**src/rtl/isb_pf_queue.sv**
```systemverilog
// isb_pf_queue: prefetch issue queue behind the ISB prefetcher.
// Filters duplicates/demanded addresses, buffers in order, issues to memory.
module isb_pf_queue #(
  parameter int DEPTH = 4,
  parameter int FILT  = 4,
  parameter int AW    = 16,
  parameter int CW    = 8
) (
  input  logic                         clk,
  input  logic                         rst_n,
  input  logic                         pf_v,
  input  logic [AW-1:0]                pf_addr,
  input  logic                         dem_v,
  input  logic [AW-1:0]                dem_addr,
  output logic                         mem_req_v,
  output logic [AW-1:0]                mem_req_addr,
  input  logic                         mem_req_ready,
  output logic [$clog2(DEPTH+1)-1:0]   occupancy,
  output logic [CW-1:0]                dup_cnt,
  output logic [CW-1:0]                ovf_cnt
);

  localparam int OW = $clog2(DEPTH+1);
  localparam int PW = (FILT > 1) ? $clog2(FILT) : 1;

  logic [DEPTH-1:0] q_v;
  logic [AW-1:0]    q_a [DEPTH];
  logic [FILT-1:0]  f_v;
  logic [AW-1:0]    f_a [FILT];
  logic [PW-1:0]    fptr;

  logic             pop;
  logic [DEPTH-1:0] sq;
  logic [DEPTH-1:0] keep;
  logic             hit;
  logic             dup;
  logic             full;
  logic             ovf;
  logic             push;

  logic [DEPTH-1:0] n_v;
  logic [AW-1:0]    n_a [DEPTH];
  int               cnt;

  assign pop = q_v[0] & mem_req_ready;

  // the head has already been offered, so only later slots can be squashed
  always_comb begin
    sq   = '0;
    keep = '0;
    for (int i = 0; i < DEPTH; i++) begin
      if (i > 0)
        sq[i] = dem_v && q_v[i] && (q_a[i] == dem_addr);
      keep[i] = q_v[i] && !sq[i];
    end
    keep[0] = q_v[0] && !pop;
  end

  always_comb begin
    hit = dem_v && (dem_addr == pf_addr);
    for (int i = 0; i < DEPTH; i++)
      if (q_v[i] && (q_a[i] == pf_addr))
        hit = 1'b1;
    for (int j = 0; j < FILT; j++)
      if (f_v[j] && (f_a[j] == pf_addr))
        hit = 1'b1;
  end

  assign dup  = pf_v & hit;
  assign full = &q_v;
  assign ovf  = pf_v & ~dup & full & ~pop & ~(|sq);
  assign push = pf_v & ~dup & ~ovf;

  // survivors compact toward slot 0; the new entry lands after them
  always_comb begin
    n_v = '0;
    for (int j = 0; j < DEPTH; j++)
      n_a[j] = '0;
    cnt = 0;
    for (int i = 0; i < DEPTH; i++) begin
      if (keep[i]) begin
        for (int j = 0; j < DEPTH; j++) begin
          if (j == cnt) begin
            n_v[j] = 1'b1;
            n_a[j] = q_a[i];
          end
        end
        cnt = cnt + 1;
      end
    end
    if (push) begin
      for (int j = 0; j < DEPTH; j++) begin
        if (j == cnt) begin
          n_v[j] = 1'b1;
          n_a[j] = pf_addr;
        end
      end
    end
  end

  always_ff @(posedge clk or negedge rst_n) begin
    if (!rst_n) begin
      q_v       <= '0;
      f_v       <= '0;
      fptr      <= '0;
      occupancy <= '0;
      dup_cnt   <= '0;
      ovf_cnt   <= '0;
      for (int i = 0; i < DEPTH; i++)
        q_a[i] <= '0;
      for (int j = 0; j < FILT; j++)
        f_a[j] <= '0;
    end else begin
      q_v <= n_v;
      for (int i = 0; i < DEPTH; i++)
        q_a[i] <= n_a[i];
      occupancy <= OW'(cnt + (push ? 1 : 0));
      if (pop) begin
        f_v[fptr] <= 1'b1;
        f_a[fptr] <= q_a[0];
        fptr <= (fptr == PW'(FILT-1)) ? '0 : fptr + 1'b1;
      end
      if (dup && (dup_cnt != {CW{1'b1}}))
        dup_cnt <= dup_cnt + 1'b1;
      if (ovf && (ovf_cnt != {CW{1'b1}}))
        ovf_cnt <= ovf_cnt + 1'b1;
    end
  end

  assign mem_req_v    = q_v[0];
  assign mem_req_addr = q_a[0];

endmodule

```
**config.mk**
```make
export PLATFORM = ihp-sg13g2
export DESIGN_NAME = isb_pf_queue
export DESIGN_NICKNAME = d
export VERILOG_FILES = /design/src/rtl/isb_pf_queue.sv
export SDC_FILE = /design/constraint.sdc
export NUM_CORES = 1
export LEC_CHECK = 0
export ABC_AREA = 1
export BUFFER_PORTS_ARGS = -buffer_cell sg13g2_buf_1
export CORE_MARGIN = 18
export CORE_UTILIZATION = 60
export CTS_CLUSTER_DIAMETER = 200
export DETAILED_ROUTE_END_ITERATION = 8
export PLACE_DENSITY = 0.81
export SYNTH_ARGS = -nofsm -noshare
export SYNTH_HDL_FRONTEND = slang
export SYNTH_SLANG_ARGS = --single-unit
```
**constraint.sdc**
```tcl
create_clock -name clk -period 1.8 [get_ports clk]
set_input_delay 0.09 -clock clk [delete_from_list [all_inputs] [get_ports clk]]
set_output_delay 0.09 -clock clk [all_outputs]
set_load 0.02 [all_outputs]
```
==> results.toml, run 1 <==
[power_and_ir_drop]
ir_drop_uv = 10500
power_density_mw_per_mm2 = 646
leakage_uw = 0.650
total_power_uw = 14500

[critical_path]
path_buf_inv = 4
crit_path_frequent_cell = "nor2_2"
start_kind = "register"
slowest_stage = "dfrbpq_1"
critPathKind = "reg2reg"
critPathCaptureType = "register"
crit_chain = "inv_1, a21oi_1, nand3_1, nor2_1, nand2_1, nor2b_1, nor2_2, buf_1, nor2_2, nor3_2, nor2_2, buf_1, buf_2, nand4_1, nand2_1"
crit_required_ns = 2.06
crit_family = "simple AND/OR/NAND/NOR gates"
cp_max_fo = 6
cpPeakStageDelay_ns = 0.24
crit_arrival_ns = 2.13

[synthesis]
synth.yosys.warnings = 1
ys_seq_area_share_pct = 41.4
synth_area_mm2 = 0.0184
ys_types = 30
netlist_instances = 1352
yosys.cell_count.top_type = "nand2_1"
synth_ff_type = "dfrbpq_1"
synth_common_cells = "294 x nand2_1, 183 x nor2_1, 156 x dfrbpq_1, 108 x inv_1, 72 x o21ai_1"
yosys_register_bits = 156
yosysTopAreaCellShare_pct = 41.4
yosysTopAreaCell = "dfrbpq_1"
synth_nets = 1389
syn_avg_cell_area_um2 = 13.6
synthTopCellsByArea = "dfrbpq_1 41%, nand2_1 12%, nor2_1 7.2%"

[finish]
layout-area-overhead-vs-synth_pct = 21.4
nNetsFinal = 1710
layout-drive-gt1-share_pct = 14.4
fin_util_pct = 73.7
antennaDiodeCount = 0

[grt]
antenna_found_initial = 0
grt_pass1_vias = 10357
grt_start_max_net_pins = 17
globalRoute.totalOverflow = 0
grt_use_total_pct = 14.7
grt_pass1_wl_um = 74300

[hold_path]
hold_class = "in2reg"

[sta]
hold_viol = 0
worst_pin_slew_ns = 0.525
hold_ws_ns = 0.0265
skew_ns = 0.0245
grt_setup_unrepaired = "yes"
fmax_mhz = 536
relSlewSlack_pct = 79.1
setup_tns_ns = -0.174
layout_setup_ws_ns = -0.0641
setup_viol = 5
finalCritPeriodShare_pct = 104
drv_slew = 0
drv_fanout = 1
timing.final.crit_period_ns = 1.86

[clock_network]
root_buffer = "buf_8"
cts_tree = "done"
clockBufferDepth = 3
path_clk_slew_ns = 0.03
htreeDepth = 5
clock-sinks = 156
insertion_delay_ns = 0.39
cts_buffers = 49

[die]
rows = 46
tapCellCount = 0
die_y_um = 211
initial_utilization_pct = 60.7
pin_count = 73
fp.dieW_um = 211
die_area_mm2 = 0.0447
core_area_mm2 = 0.0304

[detailed_routing]
routedWlPerCell_um = 30.3
drc = 0
ant_nets = 0
routed_via_density = 6.56
vias = 10985
drtPass1Iterations = 5
dr_wl_metal3_um = 21500
route.metal4.wl_um = 6110
wl_metal2_um = 22900
wl_um = 50700
drtIter0Drc = 1045

[status]
outcome = "finished, violations left"
violations = "max-fanout violations, negative setup slack"

[place]
port_buffers = 72
hpwl_um = 38900
dp_slack_ns = -0.214
gp_congestion = 0.578

[run]
max-cap-violations = 0
[placed cells by master (no fill, tap or decap), types with 4 or more instances in the layout]
master and instances:
a21oi_1 37, a221oi_1 33, a22oi_1 40, buf_1 273
buf_16 16, buf_2 44, buf_4 17, buf_8 63
dfrbpq_1 140, dfrbpq_2 16, dlygate4sd3_1 4, inv_1 103
inv_2 12, nand2_1 285, nand2_2 28, nand2b_1 17
nand3_1 53, nand4_1 36, nor2_1 167, nor2_2 31
nor2b_1 46, nor2b_2 5, nor3_1 27, o21ai_1 72
xnor2_1 63, xor2_1 34
[logic make-up (layout without fill, tap and decap cells)]
logic type      Yosys count  count (layout)  share of synthesized area (%)
compound gates          185             185                           10.5
xor+xnor                 97              97                           7.63
buf+inv                 213             536                           9.80
flops                   156             156                           41.4
simple gates            701             701                           30.6
[registers in the layout, summed over array words and instances, names as in the netlist]
register      count
ovf_cnt           8
f_a              64
mem_req_addr     16
occupancy         3
dup_cnt           8
f_v               4
q_v               3
q_a              48
fptr              2
[stage by stage]
stage | cell area [um^2] | instances
2_1_floorplan | 18400 | 1352
3_3_place_gp | 20400 | 1601
3_5_place_dp | 20400 | 1602
4_1_cts | 22000 | 1657
5_1_grt | 22400 | 1675
6_report | 22400 | 1675
[power by group]
group | total, uW | internal, uW | switching [uW]
Combinational | 3950 | 1550 | 2390
Sequential | 6650 | 6120 | 526
Clock | 3860 | 2640 | 1220
Total | 14500 | 10300 | 4140
[final timing paths]
check,startpoint,to,slack [ns],cells past startpoint
max reg2reg,q_a[22]$_DFF_PN0_,q_a[42]$_DFF_PN0_,-0.06,15
max in group asynchronous,rst_n,q_a[3]$_DFF_PN0_,1.11,4
min reg2reg,f_a[52]$_DFFE_PN0P_,f_a[52]$_DFFE_PN0P_,0.29,2
max,q_a[22]$_DFF_PN0_,q_a[42]$_DFF_PN0_,-0.06,15
min in group asynchronous,rst_n,f_v[1]$_DFFE_PN0P_,0.15,1
min,pf_addr[12],q_a[12]$_DFF_PN0_,0.03,4
[layout make-up]
type / instances / area (um^2)
multi-input cells: 983 / 9110
clock buffers: 49 / 1500
inverters: 115 / 677
flip-flops and latches: 156 / 7670
clock inverters: 4 / 21.8
repair buffers: 368 / 3400
fillers: 1410 / 7990
[worst register-to-register path: cells and delay by family, from the launching register on]
kind | cells | stage delay [ns]
buf+inv | 4 | 0.43
simple gates | 10 | 1.00
flops | 1 | 0.24
compound gates | 1 | 0.10
[metal layers]
metal | track usage (%) | up-vias | part of all wire, %
Metal1 | - | 5150 | -
Metal2 | 36.0 | 4987 | 45
Metal3 | 22.8 | 834 | 42
Metal4 | 1.70 | 14 | 12
Metal5 | 0 | - | 0.40
[what timing repair did]
item                                   in CTS  in global routing
setup buffers                               1                 15
pin swaps                                   0                 31
hold buffers                                1                  3
endpoints found under the hold margin       2                  6
resized for setup                           5                 79
setup endpoints to repair                  15                 74
No activity file was read; power rests on OpenSTA's default activity.
==> run 2: changes to the inputs <==
- REMOVE_ABC_BUFFERS: unset -> 1
- SKIP_LAST_GASP: unset -> 1
==> results.toml, run 2 (synthesis gave the netlist of run 1 again) <==
[grt]
globalRoute.totalOverflow = 0
grt_use_total_pct = 13.8
grt_pass1_vias = 9839
antenna_found_initial = 0
grt_pass1_wl_um = 69900
grt_start_max_net_pins = 17

[finish]
layout-drive-gt1-share_pct = 13.6
nNetsFinal = 1629
antennaDiodeCount = 0
fin_util_pct = 71.2
design_area_mm2 = 0.0216
final_cell_mix = "287 x nand2_1, 213 x buf_1, 168 x nor2_1, 137 x dfrbpq_1, 107 x inv_1"
largest-register = "f_a"
layout-area-overhead-vs-synth_pct = 17.2
largest_reg_flops = 64
final_common_cell = "nand2_1"

[sta]
finalCritPeriodShare_pct = 101
timing.final.crit_period_ns = 1.81
hold_ws_ns = 0.0196
worst_pin_slew_ns = 0.361
grt_setup_unrepaired = "yes"
setup_viol = 2
drv_fanout = 1
drv_slew = 0
relSlewSlack_pct = 85.6
layout_setup_ws_ns = -0.0131
skew_ns = 0.00525
fmax_mhz = 552
hold_viol = 0

[status]
outcome = "finished, violations left"
violations = "max-fanout violations, negative setup slack"

[critical_path]
crit_required_ns = 2.05
crit_arrival_ns = 2.06
critPathKind = "reg2reg"
r2r-end = "q_a[38]$_DFF_PN0_"
reg2reg_depth = 12
cp_max_fo = 7
ff2ff_setup_slack_ns = -0.01
critPathCaptureType = "register"
reg2reg_from = "q_a[43]$_DFF_PN0_"
start_kind = "register"

[detailed_routing]
wl_um = 47400
drtIter0Drc = 881
drc = 0
routed_via_density = 6.60
ant_nets = 0
wl_metal2_um = 21200
routedWlPerCell_um = 29.7
route.metal4.wl_um = 5020
vias = 10516
dr_wl_metal3_um = 20900
drtPass1Iterations = 5

[place]
port_buffers = 72
gp_congestion = 0.632
hpwl_um = 36900
postPlaceCellArea_mm2 = 0.0196

[hold_path]
whs_path_depth = 4
hp-start = "pf_addr[3]"
hold_end = "q_a[3]$_DFF_PN0_"
hold_class = "in2reg"

[clock_network]
cts_tree = "done"
clock-sinks = 156
clockBufferDepth = 3
path_clk_slew_ns = 0.03
cts_buffers = 49
htreeDepth = 5
insertion_delay_ns = 0.37
root_buffer = "buf_8"

[die]
fp.dieW_um = 211
die_area_mm2 = 0.0447
core_area_mm2 = 0.0304
die_y_um = 211
tapCellCount = 0
pin_count = 73
rows = 46
initial_utilization_pct = 60.7

[run]
max-cap-violations = 0

[power_and_ir_drop]
power_density_mw_per_mm2 = 656
ir_drop_uv = 10800
leakage_uw = 0.693
## run 2: cell types whose count changed in the layout (fill, tap and decap cells not counted), sizes merged
cell | before | now
dlygate4sd2 | 0 | 2
dlygate4sd3 | 4 | 2
buf | 413 | 332
## run 2: what timing repair did
item | 4_1_cts | 5_1_grt
endpoints found under the hold margin | 6 | 0
gates cloned | 0 | 0
setup buffers | 1 | 13
setup endpoints to repair | 8 | 85
pin swaps | 1 | 20
hold buffers | 4 | 0
resized for setup | 2 | 77
## run 2: power by group
part	internal [uW]	switching (uW)
logic	1390	2240
clock network	2640	1210
registers	6130	578
total	10200	4020
## run 2: area by class of cell
class | count | area [um^2]
Multi-Input combinational cell | 983 | 9110
Fill cell | 1416 | 8760
Inverter | 115 | 666
Timing Repair Buffer | 287 | 2640
Clock inverter | 4 | 21.8
Sequential cell | 156 | 7680
Clock buffer | 49 | 1500
## run 2: worst max-delay path: stages, from the launching register on
cell	delay [ns]
dfrbpq_1	0.25
xnor2_1	0.13
nand2_1	0.08
nor2_1	0.10
nand3_1	0.16
nand2_2	0.09
nand2_2	0.11
nand3_1	0.11
buf_1	0.12
inv_2	0.09
buf_2	0.13
a221oi_1	0.21
nand2_1	0.09
## run 2: routing by layer
layer / track usage, % / part of all wire, % / vias up
Metal1: - / - / 4980
Metal2: 33.5 / 45 / 4795
Metal3: 22.0 / 44 / 710
Metal4: 1.12 / 11 / 31
Metal5: 0.101 / 0.60 / -
## run 2: per-stage QoR
step	power, uW	setup slack, ns	setup TNS (ns)	cells
after floorplan	8500	-0.416	-26.30	1254
after global placement	9930	-0.0213	-0.0856	1525
after detailed placement	10000	-0.0338	-0.453	1525
after CTS	13900	0.000210	0	1583
after global routing	14700	-0.0455	-0.403	1594
final	14200	-0.0131	-0.0160	1594
## run 2: worst max-delay path by stage
stage | from | endpoint | slack [ns] | cells past startpoint
after floorplan | q_v[1]$_DFF_PN0_ | q_a[31]$_DFF_PN0_ | -0.42 | 16
after global placement | dem_addr[14] | q_a[11]$_DFF_PN0_ | -0.02 | 14
after detailed placement | dem_addr[14] | q_a[11]$_DFF_PN0_ | -0.03 | 14
after CTS | q_a[45]$_DFF_PN0_ | q_a[39]$_DFF_PN0_ | 0.0002 | 16
after global routing | mem_req_addr[10]$_DFF_PN0_ | ovf_cnt[5]$_DFFE_PN0P_ | -0.05 | 14
final | q_a[43]$_DFF_PN0_ | q_a[38]$_DFF_PN0_ | -0.01 | 12
==> run 3: changes to the inputs <==
- GPL_ROUTABILITY_DRIVEN: unset -> 0
- SKIP_LAST_GASP: 1 -> unset
- TNS_END_PERCENT: unset -> 10
==> results.toml, run 3 (synthesis gave the netlist of run 1 again) <==
[clock_network]
path_clk_slew_ns = 0.03
cts_tree = "done"
root_buffer = "buf_8"
clock-sinks = 156
clockBufferDepth = 3
insertion_delay_ns = 0.37
htreeDepth = 5
cts_buffers = 49

[hold_path]
hold_class = "in2reg"

[finish]
layout-area-overhead-vs-synth_pct = 17.2
final_common_cell = "nand2_1"
final_cell_mix = "288 x nand2_1, 212 x buf_1, 169 x nor2_1, 137 x dfrbpq_1, 107 x inv_1"
layout-drive-gt1-share_pct = 13.5
antennaDiodeCount = 0
fin_cells = 1593
largest-register = "f_a"
nNetsFinal = 1628
nFillCells = 1418
largest_reg_flops = 64

[grt]
grt_use_total_pct = 13.8
grt_pass1_vias = 9833
grt_start_max_net_pins = 17
grt_pass1_wl_um = 69900
globalRoute.totalOverflow = 0
antenna_found_initial = 0

[power_and_ir_drop]
leakage_uw = 0.693
power_density_mw_per_mm2 = 656
total_power_uw = 14200
ir_drop_uv = 10800

[status]
violations = "max-fanout violations"
outcome = "finished, violations left"

[die]
fp.dieW_um = 211
die_y_um = 211
core_area_mm2 = 0.0304
tapCellCount = 0
pin_count = 73
die_area_mm2 = 0.0447
rows = 46
initial_utilization_pct = 60.7

[critical_path]
start_kind = "register"
crit_required_ns = 2.05
crit_arrival_ns = 2.05
crit_chain = "xnor2_1, nand2_1, nor2_1, nand3_1, nand2_2, nand2_2, nand2_1, nand2_2, nand3_1, nand2_2, nor2_2, buf_1, nand2b_1, nand2_1"
slowest_stage = "dfrbpq_1"
critPathKind = "reg2reg"
cp_max_fo = 5
critPathCaptureType = "register"
cpPeakStageDelay_ns = 0.25
crit_path_frequent_cell = "nand2_2"

[detailed_routing]
dr_wl_metal3_um = 20900
drc = 0
wl_um = 47400
drtIter0Drc = 932
route.metal4.wl_um = 4810
routedWlPerCell_um = 29.8
wl_metal2_um = 21400
top_layer = "Metal5"
drtPass1Iterations = 5
ant_nets = 0
routed_via_density = 6.58
vias = 10478

[sta]
finalCritPeriodShare_pct = 99.9
drv_slew = 0
setup_viol = 0
fmax_mhz = 556
hold_viol = 0
layout_setup_ws_ns = 0.00170
relSlewSlack_pct = 86.1
skew_ns = 0.00578
worst_pin_slew_ns = 0.348
drv_fanout = 1
timing.final.crit_period_ns = 1.80
grt_setup_unrepaired = "yes"

[place]
hpwl_um = 36900
port_buffers = 72
dp_slack_ns = -0.0338
dp.cells = 1525

[run]
max-cap-violations = 0
[run 3: cell count changes in the layout (fill, tap and decap cells not counted)]
cell and change:
buf_2 -2, buf_4 +2, buf_1 -1, nand2_1 +1
nand2_2 -1, nor2_1 +1, nor2_2 -1
[run 3: worst paths after layout]
check / start / to / slack, ns / cells after the start
max: q_a[43]$_DFF_PN0_ / q_v[2]$_DFF_PN0_ / 0.002 / 14
min: pf_addr[3] / q_a[3]$_DFF_PN0_ / 0.02 / 4
max reg2reg: q_a[43]$_DFF_PN0_ / q_v[2]$_DFF_PN0_ / 0.002 / 14
min reg2reg: ovf_cnt[3]$_DFFE_PN0P_ / ovf_cnt[3]$_DFFE_PN0P_ / 0.29 / 2
max in group asynchronous: rst_n / f_a[21]$_DFFE_PN0P_ / 1.10 / 4
min in group asynchronous: rst_n / q_a[18]$_DFF_PN0_ / 0.12 / 1
[run 3: cell type report]
class | count | area [um^2] | share of cell area (%)
Clock buffer | 49 | 1500 | 6.96
Sequential cell | 156 | 7680 | 35.5
Timing Repair Buffer | 286 | 2650 | 12.2
Clock inverter | 4 | 21.8 | 0.101
Multi-Input combinational cell | 983 | 9100 | 42.1
Inverter | 115 | 666 | 3.08
[run 3: timing repair]
item,in CTS,in global routing
hold endpoints to repair,6,0
hold buffers,4,0
pin swaps,1,20
setup endpoints to repair,8,85
resized for setup,2,77
cloned,0,0
setup buffers,0,13
[run 3: power breakdown]
part | total (uW) | internal, uW | switching (uW)
Combinational | 3630 | 1400 | 2230
Clock | 3840 | 2640 | 1200
Sequential | 6700 | 6130 | 571
Total | 14200 | 10200 | 4000
[run 3: critical path: cells and delay by family (launching register included)]
| kind | cells | cell delay, ns |
|---|---|---|
| simple gates | 12 | 1.17 |
| xor+xnor | 1 | 0.12 |
| buf+inv | 1 | 0.14 |
| flops | 1 | 0.25 |
[run 3: per-layer routing]
metal / vias to the layer above / GRT usage [%]
Metal2: 4791 / 33.5
Metal5: - / 0.101
Metal4: 23 / 1.12
Metal3: 687 / 22.0
Metal1: 4977 / -
[run 3: through the flow]
step	instance area, um^2	util [%]	setup TNS (ns)	hold WS [ns]
after detailed placement	19600	64.7	-0.453	0.282
after CTS	21200	69.9	-0.0129	0.00144
after global placement	19600	64.7	-0.0856	0.272
after global routing	21600	71.2	-0.351	0.0141
after floorplan	17300	-	-26.30	0.187
final	21600	71.2	0	0.0157
